### src/rtl/hypot_seq_if.sv
// Handshake and data bundle for the sequential Euclidean-magnitude unit.
// The requester drives operands and out_ready; the unit drives status and results.
interface hypot_seq_if #(
  parameter int W = 8
);
  localparam int RW = W + 1;

  logic          in_valid;
  logic          in_ready;
  logic [W-1:0]  x;
  logic [W-1:0]  y;
  logic          mode;
  logic          out_valid;
  logic          out_ready;
  logic [RW-1:0] result;
  logic          exact;
  logic          busy;

  modport master (
    output in_valid, x, y, mode, out_ready,
    input  in_ready, out_valid, result, exact, busy
  );

  modport slave (
    input  in_valid, x, y, mode, out_ready,
    output in_ready, out_valid, result, exact, busy
  );
endinterface

### src/rtl/hypot_seq.sv
// Sequential sqrt(x^2 + y^2): shift-add squaring of x then y into one
// accumulator, followed by a bit-serial restoring square root (one bit per
// cycle), with optional round-to-nearest and a perfect-square flag.
module hypot_seq #(
  parameter int W = 8
) (
  input  logic        clk,
  input  logic        rst_n,
  input  logic        ena,
  hypot_seq_if.slave  bus
);
  localparam int RW = W + 1;
  localparam int AW = 2 * RW;
  localparam int CW = $clog2(RW + 1);

  typedef enum logic [2:0] {
    IDLE, SQX, SQY, SQRT, FIN, DONE
  } state_e;

  state_e         state_q, state_d;
  logic [CW-1:0]  cnt_q, cnt_d;
  logic [AW-1:0]  acc_q, acc_d;
  logic [2*W-1:0] mcand_q, mcand_d;
  logic [W-1:0]   mplr_q, mplr_d;
  logic [W-1:0]   y_q, y_d;
  logic           mode_q, mode_d;
  logic [RW-1:0]  root_q, root_d;
  logic [RW:0]    rem_q, rem_d;
  logic [RW-1:0]  result_q, result_d;
  logic           exact_q, exact_d;
  logic           out_valid_q, out_valid_d;

  logic           accept;
  logic           cnt_last_sq;
  logic           cnt_last_rt;
  logic [AW-1:0]  acc_add;
  logic [RW+2:0]  rem_sh;
  logic [RW+2:0]  trial;

  assign accept      = (state_q == IDLE) & ena & bus.in_valid;
  assign cnt_last_sq = (cnt_q == CW'(W - 1));
  assign cnt_last_rt = (cnt_q == CW'(RW - 1));
  assign acc_add     = mplr_q[0] ? (acc_q + AW'(mcand_q)) : acc_q;
  // During SQRT the accumulator doubles as the radicand, consumed two bits per cycle from the top.
  assign rem_sh      = {rem_q, acc_q[AW-1 -: 2]};
  assign trial       = {1'b0, root_q, 2'b01};

  // State register; ena low freezes the FSM.
  always_ff @(posedge clk or negedge rst_n) begin
    if (!rst_n)   state_q <= IDLE;
    else if (ena) state_q <= state_d;
  end

  // Next-state sequencing through square, root, finish and hand-off phases.
  always_comb begin
    state_d = state_q;
    case (state_q)
      IDLE:    if (accept)        state_d = SQX;
      SQX:     if (cnt_last_sq)   state_d = SQY;
      SQY:     if (cnt_last_sq)   state_d = SQRT;
      SQRT:    if (cnt_last_rt)   state_d = FIN;
      FIN:                        state_d = DONE;
      DONE:    if (bus.out_ready) state_d = IDLE;
      default:                    state_d = IDLE;
    endcase
  end

  // Status outputs decoded from the current state.
  always_comb begin
    bus.in_ready = (state_q == IDLE) & ena;
    bus.busy     = (state_q != IDLE);
  end

  // Datapath next values: operand capture, shift-add squaring, restoring root, rounding.
  always_comb begin
    cnt_d       = cnt_q;
    acc_d       = acc_q;
    mcand_d     = mcand_q;
    mplr_d      = mplr_q;
    y_d         = y_q;
    mode_d      = mode_q;
    root_d      = root_q;
    rem_d       = rem_q;
    result_d    = result_q;
    exact_d     = exact_q;
    out_valid_d = out_valid_q;
    case (state_q)
      IDLE: begin
        if (accept) begin
          acc_d   = '0;
          mcand_d = {{W{1'b0}}, bus.x};
          mplr_d  = bus.x;
          y_d     = bus.y;
          mode_d  = bus.mode;
          root_d  = '0;
          rem_d   = '0;
          cnt_d   = '0;
        end
      end
      SQX, SQY: begin
        acc_d   = acc_add;
        mcand_d = mcand_q << 1;
        mplr_d  = mplr_q >> 1;
        cnt_d   = cnt_q + 1'b1;
        // The last x step reloads the multiplier with y so SQY sums onto x^2.
        if (cnt_last_sq) begin
          cnt_d = '0;
          if (state_q == SQX) begin
            mcand_d = {{W{1'b0}}, y_q};
            mplr_d  = y_q;
          end
        end
      end
      SQRT: begin
        acc_d = acc_q << 2;
        if (rem_sh >= trial) begin
          rem_d  = (RW+1)'(rem_sh - trial);
          root_d = {root_q[RW-2:0], 1'b1};
        end else begin
          rem_d  = (RW+1)'(rem_sh);
          root_d = {root_q[RW-2:0], 1'b0};
        end
        cnt_d = cnt_last_rt ? '0 : cnt_q + 1'b1;
      end
      FIN: begin
        // R > r is exactly S > (r + 0.5)^2 for integer S, so no tie handling is needed.
        result_d    = (mode_q && (rem_q > {1'b0, root_q})) ? root_q + 1'b1 : root_q;
        exact_d     = (rem_q == '0);
        out_valid_d = 1'b1;
      end
      DONE: begin
        if (bus.out_ready) out_valid_d = 1'b0;
      end
      default: ;
    endcase
  end

  // Datapath and output registers; reset clears everything, ena low holds everything.
  always_ff @(posedge clk or negedge rst_n) begin
    if (!rst_n) begin
      cnt_q       <= '0;
      acc_q       <= '0;
      mcand_q     <= '0;
      mplr_q      <= '0;
      y_q         <= '0;
      mode_q      <= 1'b0;
      root_q      <= '0;
      rem_q       <= '0;
      result_q    <= '0;
      exact_q     <= 1'b0;
      out_valid_q <= 1'b0;
    end else if (ena) begin
      cnt_q       <= cnt_d;
      acc_q       <= acc_d;
      mcand_q     <= mcand_d;
      mplr_q      <= mplr_d;
      y_q         <= y_d;
      mode_q      <= mode_d;
      root_q      <= root_d;
      rem_q       <= rem_d;
      result_q    <= result_d;
      exact_q     <= exact_d;
      out_valid_q <= out_valid_d;
    end
  end

  assign bus.result    = result_q;
  assign bus.exact     = exact_q;
  assign bus.out_valid = out_valid_q;
endmodule

### src/flat_wrapper.sv
// flat-port wrapper written by rule: the top's interface ports become plain ports
module hypot_seq_flat 
#(
  parameter int W = 8
)
  (clk, rst_n, ena, bus_in_valid, bus_x, bus_y, bus_mode, bus_out_ready, bus_in_ready, bus_out_valid, bus_result, bus_exact, bus_busy);
  hypot_seq_if #(.W(W)) bus_i ();
  input  logic clk;
  input  logic rst_n;
  input  logic ena;
  input wire logic [$bits(bus_i.in_valid)-1:0] bus_in_valid;
  input wire logic [$bits(bus_i.x)-1:0] bus_x;
  input wire logic [$bits(bus_i.y)-1:0] bus_y;
  input wire logic [$bits(bus_i.mode)-1:0] bus_mode;
  input wire logic [$bits(bus_i.out_ready)-1:0] bus_out_ready;
  output wire logic [$bits(bus_i.in_ready)-1:0] bus_in_ready;
  output wire logic [$bits(bus_i.out_valid)-1:0] bus_out_valid;
  output wire logic [$bits(bus_i.result)-1:0] bus_result;
  output wire logic [$bits(bus_i.exact)-1:0] bus_exact;
  output wire logic [$bits(bus_i.busy)-1:0] bus_busy;
  assign bus_i.in_valid = bus_in_valid;
  assign bus_i.x = bus_x;
  assign bus_i.y = bus_y;
  assign bus_i.mode = bus_mode;
  assign bus_i.out_ready = bus_out_ready;
  assign bus_in_ready = bus_i.in_ready;
  assign bus_out_valid = bus_i.out_valid;
  assign bus_result = bus_i.result;
  assign bus_exact = bus_i.exact;
  assign bus_busy = bus_i.busy;
  hypot_seq #(.W(W)) u_core (.clk(clk), .rst_n(rst_n), .ena(ena), .bus(bus_i));
endmodule
### config.mk
export PLATFORM = ihp-sg13g2
export DESIGN_NAME = hypot_seq_flat
export DESIGN_NICKNAME = d
export VERILOG_FILES = /design/src/rtl/hypot_seq_if.sv /design/src/rtl/hypot_seq.sv /design/src/flat_wrapper.sv
export SDC_FILE = /design/constraint.sdc
export NUM_CORES = 1
export LEC_CHECK = 0
export BUFFER_PORTS_ARGS = -buffer_cell sg13g2_buf_2
export CAP_MARGIN = 10
export CORE_UTILIZATION = 50
export CTS_CLUSTER_DIAMETER = 200
export DETAILED_ROUTE_END_ITERATION = 16
export PLACE_DENSITY = 0.8
export SYNTH_ARGS = -nofsm -noshare
export SYNTH_HDL_FRONTEND = slang
export SYNTH_SLANG_ARGS = --single-unit
### constraint.sdc
create_clock -name clk -period 3 [get_ports clk]
set_input_delay 0.45 -clock clk [delete_from_list [all_inputs] [get_ports clk]]
set_output_delay 0.45 -clock clk [all_outputs]
set_load 0.005 [all_outputs]
==> flow_metrics.env, run 1 <==
export IMPL_cts_tree="built"
export IMPL_synth_top_area_frac=0.439
export IMPL_fin_skew_ps=2.85
export IMPL_htree_num_levels=4
export IMPL_nWellTaps=0
export IMPL_ys_warn_count=1
export IMPL_cts_hold_buf=0
export IMPL_ys_seq_area_frac=0.439
export IMPL_overflow=0
export IMPL_fin_tns_setup_ps=0
export IMPL_ys_ff_latch=88
export IMPL_wl_per_cell_um=24.8
export IMPL_clk_pin_slew_ps=30
export IMPL_grt_pass1_wl_um=29000
export IMPL_dr_pass1_iters=5
export IMPL_ir_worst_vdd_mv=6.46
export IMPL_clockPowerShare=0.245
export IMPL_crit_required_ps=3170
export IMPL_wl_um=17800
export IMPL_p_leak_nw=583
export IMPL_hpwlAfterDp_um=13300
export IMPL_worstPathArrival_ps=2150
export IMPL_num_vias=4856
export IMPL_crit_path_start_kind="flop"
export IMPL_insertion_delay_ps=290
export IMPL_yosys_area_top_type="dfrbpq_1"
export IMPL_finalCritPeriodShare=0.658
export IMPL_worstSetupPathType="flop to flop"
export IMPL_drtIter0Drc=305
export IMPL_p_per_area_nw_per_um2=446
export IMPL_fin_area_um2=10800
export IMPL_grt_usage=0.0801
export IMPL_n_fill_cell=1010
export IMPL_netlist_area_um2=9810
export IMPL_swShare=0.294
export IMPL_synth_avg_cell_area_um2=14.7
export IMPL_status="finished with violations"
export IMPL_antenna_found_initial=0
export IMPL_rows=36
export IMPL_finalSetupViolCount=0
export IMPL_io_buffers=34
export IMPL_core_area_um2=19000
export IMPL_drive_gt1_frac=0.0921
export IMPL_end_kind="flop"
export IMPL_ios=35
export IMPL_dieArea_um2=30700
export IMPL_start_util=0.516
export IMPL_tightest_slew_ps=389
export IMPL_die_w_um=175
export IMPL_via_per_inst=6.77
export IMPL_report_final_slew_viol_count=0
export IMPL_cts_setup_buffers=0
export IMPL_clock_sinks=88
export IMPL_violations="max-fanout violations"
export IMPL_worstPathMaxFanout=7
export IMPL_cellInternalPower_w=0.00338
export IMPL_ctsResizeCount=0
export IMPL_slew_headroom=0.845
export IMPL_clockBufferDepth=2
export IMPL_p_switching_w=0.00141
export IMPL_fmax_ghz=0.506
export IMPL_dpl_cell_count=692
export IMPL_cts_root_buffer="buf_8"
export IMPL_final_cells=717
export IMPL_grt_max_degree=17
export IMPL_antennaDiodeCount=0
export IMPL_rsz0062_at_grt="no"
export IMPL_yosys_top_cells_area="dfrbpq_1 44%, o21ai_1 7.3%, nand2_1 6.0%"
export IMPL_power_frac_comb=0.288
export IMPL_hold_viol_final=0
export IMPL_synth_cell_type_count=39
export IMPL_synth_fp_nets=690
export IMPL_cts_made_buffers=17
export IMPL_cap_violations=0
export IMPL_drc=0
export IMPL_die_h_um=175
export IMPL_pwr_share_seq=0.467
export IMPL_hold_path_class="flop to flop"
export IMPL_fin_crit_ps=1970
export IMPL_reg2reg_slack_ps=1030
export IMPL_synthCells=668
export IMPL_grt_pass1_vias=4581
export IMPL_whs_ps=281
export IMPL_fin_nets=733
export IMPL_drv_fanout=1
export IMPL_area_growth_pct=9.69
export IMPL_final_antenna_net_count=0
export IMPL_dpl_cell_area_um2=9970
export IMPL_gp_congestion=0.516
==> sequential cells by signal (all words and copies together) (netlist names) <==
register	count
u_core.root_q	9
u_core.mplr_q	8
u_core.bus.exact	1
u_core.rem_q	10
u_core.acc_q	18
u_core.state_q	3
u_core.bus.result	9
u_core.bus.out_valid	1
u_core.y_q	8
u_core.mcand_q	16
u_core.mode_q	1
u_core.cnt_q	4
==> metal layers <==
layer,routed length [µm],GRT usage,up-vias
Metal3,7120,0.110,181
Metal2,9780,0.222,2255
Metal5,0,0,-
Metal1,-,-,2420
Metal4,858,0.000885,0
==> layout make-up <==
type	instances	area [µm²]	share of cell area
multi-input combinational	474	4730	0.439
inverter	43	236	0.0219
timing repair buffer	87	693	0.0644
clock buffer	17	749	0.0696
clock inverter	8	43.5	0.00405
sequential	88	4310	0.401
==> worst paths after layout <==
kind | start | end | cells after the start
min reg2reg | u_core.bus.result[8] | u_core.bus.result[8] | 2
max in group asynchronous | rst_n | u_core.root_q[8] | 4
min | u_core.bus.result[8] | u_core.bus.result[8] | 2
min in group asynchronous | rst_n | u_core.mplr_q[4] | 1
max reg2reg | u_core.mcand_q[0] | u_core.acc_q[15] | 11
max | u_core.mcand_q[0] | u_core.acc_q[15] | 11
==> power by group through the flow <==
| stage | registers [W] | logic (W) | clock network, W |
|---|---|---|---|
| global route | 0.00227 | 0.00154 | 0.00124 |
| global placement | 0.00223 | 0.00129 | 0 |
| detailed placement | 0.00224 | 0.00134 | 0 |
| floorplan | 0.00214 | 0.00113 | 0 |
| CTS | 0.00223 | 0.00137 | 0.00119 |
| finish | 0.00224 | 0.00138 | 0.00118 |
==> through the flow <==
stage	util	setup WS (ps)	power [W]
floorplan	-	1330	0.00326
global placement	0.525	915	0.00352
detailed placement	0.525	837	0.00359
CTS	0.566	1030	0.00479
global route	0.566	823	0.00504
finish	0.566	1030	0.00480
==> layout by cell type, fill, tap and decap left out, types with 3 or more instances in the layout <==
| cell type | Yosys | final |
|---|---|---|
| a221oi_1 | 5 | 5 |
| inv_1 | 42 | 50 |
| a21oi_1 | 39 | 39 |
| and3_1 | 4 | 4 |
| and2_1 | 13 | 13 |
| nor3_1 | 10 | 10 |
| nand4_1 | 5 | 5 |
| or2_1 | 8 | 8 |
| nor4_1 | 9 | 9 |
| buf_2 | 6 | 34 |
| buf_16 | 0 | 16 |
| or3_1 | 3 | 3 |
| nor2b_1 | 13 | 13 |
| xor2_1 | 12 | 12 |
| nand3b_1 | 4 | 4 |
| nor3_2 | 3 | 3 |
| dfrbpq_1 | 88 | 88 |
| nand2b_1 | 16 | 16 |
| xnor2_1 | 31 | 31 |
| a22oi_1 | 38 | 38 |
| nand3_1 | 15 | 15 |
| nor2_1 | 45 | 45 |
| a21oi_2 | 3 | 3 |
| o21ai_1 | 79 | 79 |
| nand2_1 | 81 | 81 |
| buf_1 | 49 | 53 |
| mux2_1 | 11 | 11 |
| a21o_1 | 15 | 15 |
==> worst max-delay path: stages (launching register included) <==
cell and delay (ps):
dfrbpq_1 240, nand3_1 60, a21o_2 130, a221oi_1 100, o21ai_1 170, nand3_1 230
a221oi_1 320, nor3_2 130, o21ai_1 100, nor2b_2 130, mux2_1 160, nand2b_1 80
==> cell usage after synthesis <==
library cell and number:
dfrbpq_1 88, nand2_1 81, o21ai_1 79, buf_1 49, nor2_1 45, inv_1 42
a21oi_1 39, a22oi_1 38, xnor2_1 31, nand2b_1 16, a21o_1 15, nand3_1 15
and2_1 13, nor2b_1 13, xor2_1 12, mux2_1 11, nor3_1 10, nor4_1 9
or2_1 8, buf_4 7, buf_2 6, a221oi_1 5, nand4_1 5, and3_1 4
nand3b_1 4, a21oi_2 3, nor3_2 3, or3_1 3, and4_1 2, nor4_2 2
or4_1 2, a21o_2 1, and3_2 1, and4_2 1, buf_8 1, inv_2 1
nor2_2 1, nor2b_2 1, or2_2 1
==> kinds of logic (layout without fill, tap and decap cells) <==
logic type / count (synthesis) / count (layout) / synth area share
buffers and inverters: 106 / 155 / 0.0786
muxes: 11 / 11 / 0.0203
xor gates and xnor gates: 43 / 43 / 0.0636
DFF: 88 / 88 / 0.439
AOI/OAI and AO/OA: 180 / 180 / 0.184
and+or+nand+nor: 240 / 240 / 0.214
Power figures use the tool's default switching activity.
==> run 2, diff against run 1 <==
==> constraint.sdc (replaced) <==
create_clock -name clk -period 2 [get_ports clk]
set_input_delay 0.3 -clock clk [delete_from_list [all_inputs] [get_ports clk]]
set_output_delay 0.3 -clock clk [all_outputs]
set_load 0.005 [all_outputs]
==> run 2 against run 1 <==
  * The run still ends with max-fanout violations unresolved
  * Clock-buffer cell count is the same
  * Cell count up 2.1%
  * Die area unchanged
  * Clock skew rose by 5.8 ps
  * Final area is 1.1% higher
  * Critical path type unchanged
  * Highest routed layer is now Metal5
==> flow_metrics.env, run 2 (same netlist as run 1, synthesis figures left out) <==
export IMPL_area_growth_pct=10.9
export IMPL_power_frac_comb=0.294
export IMPL_dieArea_um2=30700
export IMPL_fin_skew_ps=8.69
export IMPL_whs_path_depth=2
export IMPL_die_h_um=175
export IMPL_regArea_um2=4310
export IMPL_r2r_end="u_core.acc_q[17]"
export IMPL_core_area_um2=19000
export IMPL_dpl_cell_count=701
export IMPL_gp_congestion=0.519
export IMPL_largest_register="u_core.acc_q"
export IMPL_cap_violations=0
export IMPL_hold_viol_final=0
export IMPL_grt_pass1_wl_um=29200
export IMPL_fin_crit_ps=1890
export IMPL_clock_sinks=88
export IMPL_grt_pass1_vias=4776
export IMPL_final_cell_mix="86 x dfrbpq_1, 81 x nand2_1, 79 x o21ai_1"
export IMPL_hold_path_end="u_core.y_q[3]"
export IMPL_tightest_slew_ps=418
export IMPL_crit_required_ps=2150
export IMPL_wl_um=17500
export IMPL_drc=0
export IMPL_crit_path_start_kind="flop"
export IMPL_cellInternalPower_w=0.00511
export IMPL_end_kind="flop"
export IMPL_fin_tns_setup_ps=0
export IMPL_cts_root_buffer="buf_8"
export IMPL_hpwlAfterDp_um=13400
export IMPL_n_fill_cell=1000
export IMPL_whs_ps=199
export IMPL_pwr_share_seq=0.462
export IMPL_min_delay_start="bus_y[3]"
export IMPL_swShare=0.293
export IMPL_worstPathArrival_ps=2050
export IMPL_fmax_ghz=0.528
export IMPL_ir_worst_vdd_mv=7.04
export IMPL_p_per_area_nw_per_um2=665
export IMPL_finalSetupViolCount=0
export IMPL_utilization=0.573
export IMPL_cts_tree="built"
export IMPL_worstSetupPathType="flop to flop"
export IMPL_fin_nets=748
export IMPL_p_leak_nw=577
export IMPL_violations="max-fanout violations"
export IMPL_final_antenna_net_count=0
export IMPL_htree_num_levels=4
export IMPL_cts_made_buffers=17
export IMPL_slew_headroom=0.833
export IMPL_rows=36
export IMPL_dr_pass1_iters=4
export IMPL_final_cells=732
export IMPL_r2r_start="u_core.acc_q[1]"
export IMPL_grt_max_degree=17
export IMPL_nWellTaps=0
export IMPL_largest_reg_flops=18
export IMPL_reg_largest_list="u_core.acc_q x18, u_core.mcand_q x16, u_core.rem_q x10"
export IMPL_ios=35
export IMPL_via_per_inst=6.61
export IMPL_worstPathMaxFanout=5
export IMPL_status="finished with violations"
export IMPL_drtIter0Drc=301
export IMPL_finalCritPeriodShare=0.947
export IMPL_report_final_slew_viol_count=0
export IMPL_clockBufferDepth=2
export IMPL_hold_path_class="input pin to flop"
export IMPL_p_switching_w=0.00212
export IMPL_rr_worst_depth=12
export IMPL_multiInputGateArea_um2=4730
export IMPL_grt_usage=0.0799
export IMPL_clk_pin_slew_ps=30
export IMPL_antenna_found_initial=0
export IMPL_antennaDiodeCount=0
export IMPL_clockPowerShare=0.244
export IMPL_wl_per_cell_um=23.8
export IMPL_drv_fanout=1
export IMPL_num_vias=4837
export IMPL_die_w_um=175
export IMPL_io_buffers=34
export IMPL_mostFrequentLayoutCell="dfrbpq_1"
export IMPL_reg2reg_slack_ps=110
export IMPL_drive_gt1_frac=0.0984
export IMPL_overflow=0
export IMPL_insertion_delay_ps=290
export IMPL_start_util=0.516
## run 2: changes by cell type in the layout (fill, tap and decap cells not counted)
cell and change:
buf_1 +11, dfrbpq_2 +2, buf_2 +4, dfrbpq_1 -2
## run 2: stage by stage
step           total power, W  setup WS [ps]  cell area, µm²
2_1_floorplan         0.00490            325            9810
3_3_place_gp          0.00530            212           10000
3_5_place_dp          0.00541            106           10000
4_1_cts               0.00721           87.2           10800
5_1_grt               0.00761          -18.9           10900
6_report              0.00723            106           10900
## run 2: how the worst max path moves through the flow
stage / endpoint / start / depth (start not counted) / slack [ps]
2_1_floorplan: u_core.acc_q[15] / u_core.mcand_q[0] / 12 / 330
6_report: u_core.acc_q[17] / u_core.acc_q[1] / 12 / 110
5_1_grt: u_core.acc_q[15] / u_core.acc_q[1] / 11 / -20
3_3_place_gp: u_core.acc_q[15] / u_core.acc_q[0] / 11 / 210
4_1_cts: u_core.acc_q[15] / u_core.mcand_q[0] / 11 / 90
3_5_place_dp: u_core.acc_q[15] / u_core.acc_q[0] / 11 / 110
## run 2: timing repair
action                                  CTS  global route
resized for setup                         0             3
endpoints found under the setup margin    0             9
hold buffers                              0             0
setup buffers                             0             6
## run 2: cell type report
cell class	count	share of cell area
clock buffers	17	0.0689
clock inverters	8	0.00400
inverters	43	0.0217
multi-input cells	474	0.435
flip-flops and latches	88	0.396
repair buffers	102	0.0744
## run 2: power groups by stage
stage / logic [W] / clock network [W] / registers (W)
floorplan: 0.00169 / 0 / 0.00321
global placement: 0.00196 / 0 / 0.00334
detailed placement: 0.00206 / 0 / 0.00335
CTS: 0.00209 / 0.00179 / 0.00334
global route: 0.00236 / 0.00186 / 0.00339
finish: 0.00213 / 0.00176 / 0.00334
## run 2: critical path, cell delays in order (launching register included)
cell	delay (ps)
dfrbpq_1	240
nand3_1	100
a21o_2	170
a221oi_1	180
o21ai_1	110
nand3_1	110
a221oi_1	150
buf_1	100
nor4_1	180
nor3_2	90
nor2_2	90
a21o_1	120
nand4_1	110
## run 2: metal layers
metal | global-route usage | part of all wire | wire length [µm] | vias to the layer above
Metal1 | - | - | - | 2459
Metal2 | 0.218 | 0.54 | 9490 | 2210
Metal3 | 0.114 | 0.41 | 7110 | 166
Metal4 | 0 | 0.048 | 839 | 2
Metal5 | 0 | 0.00092 | 16 | -
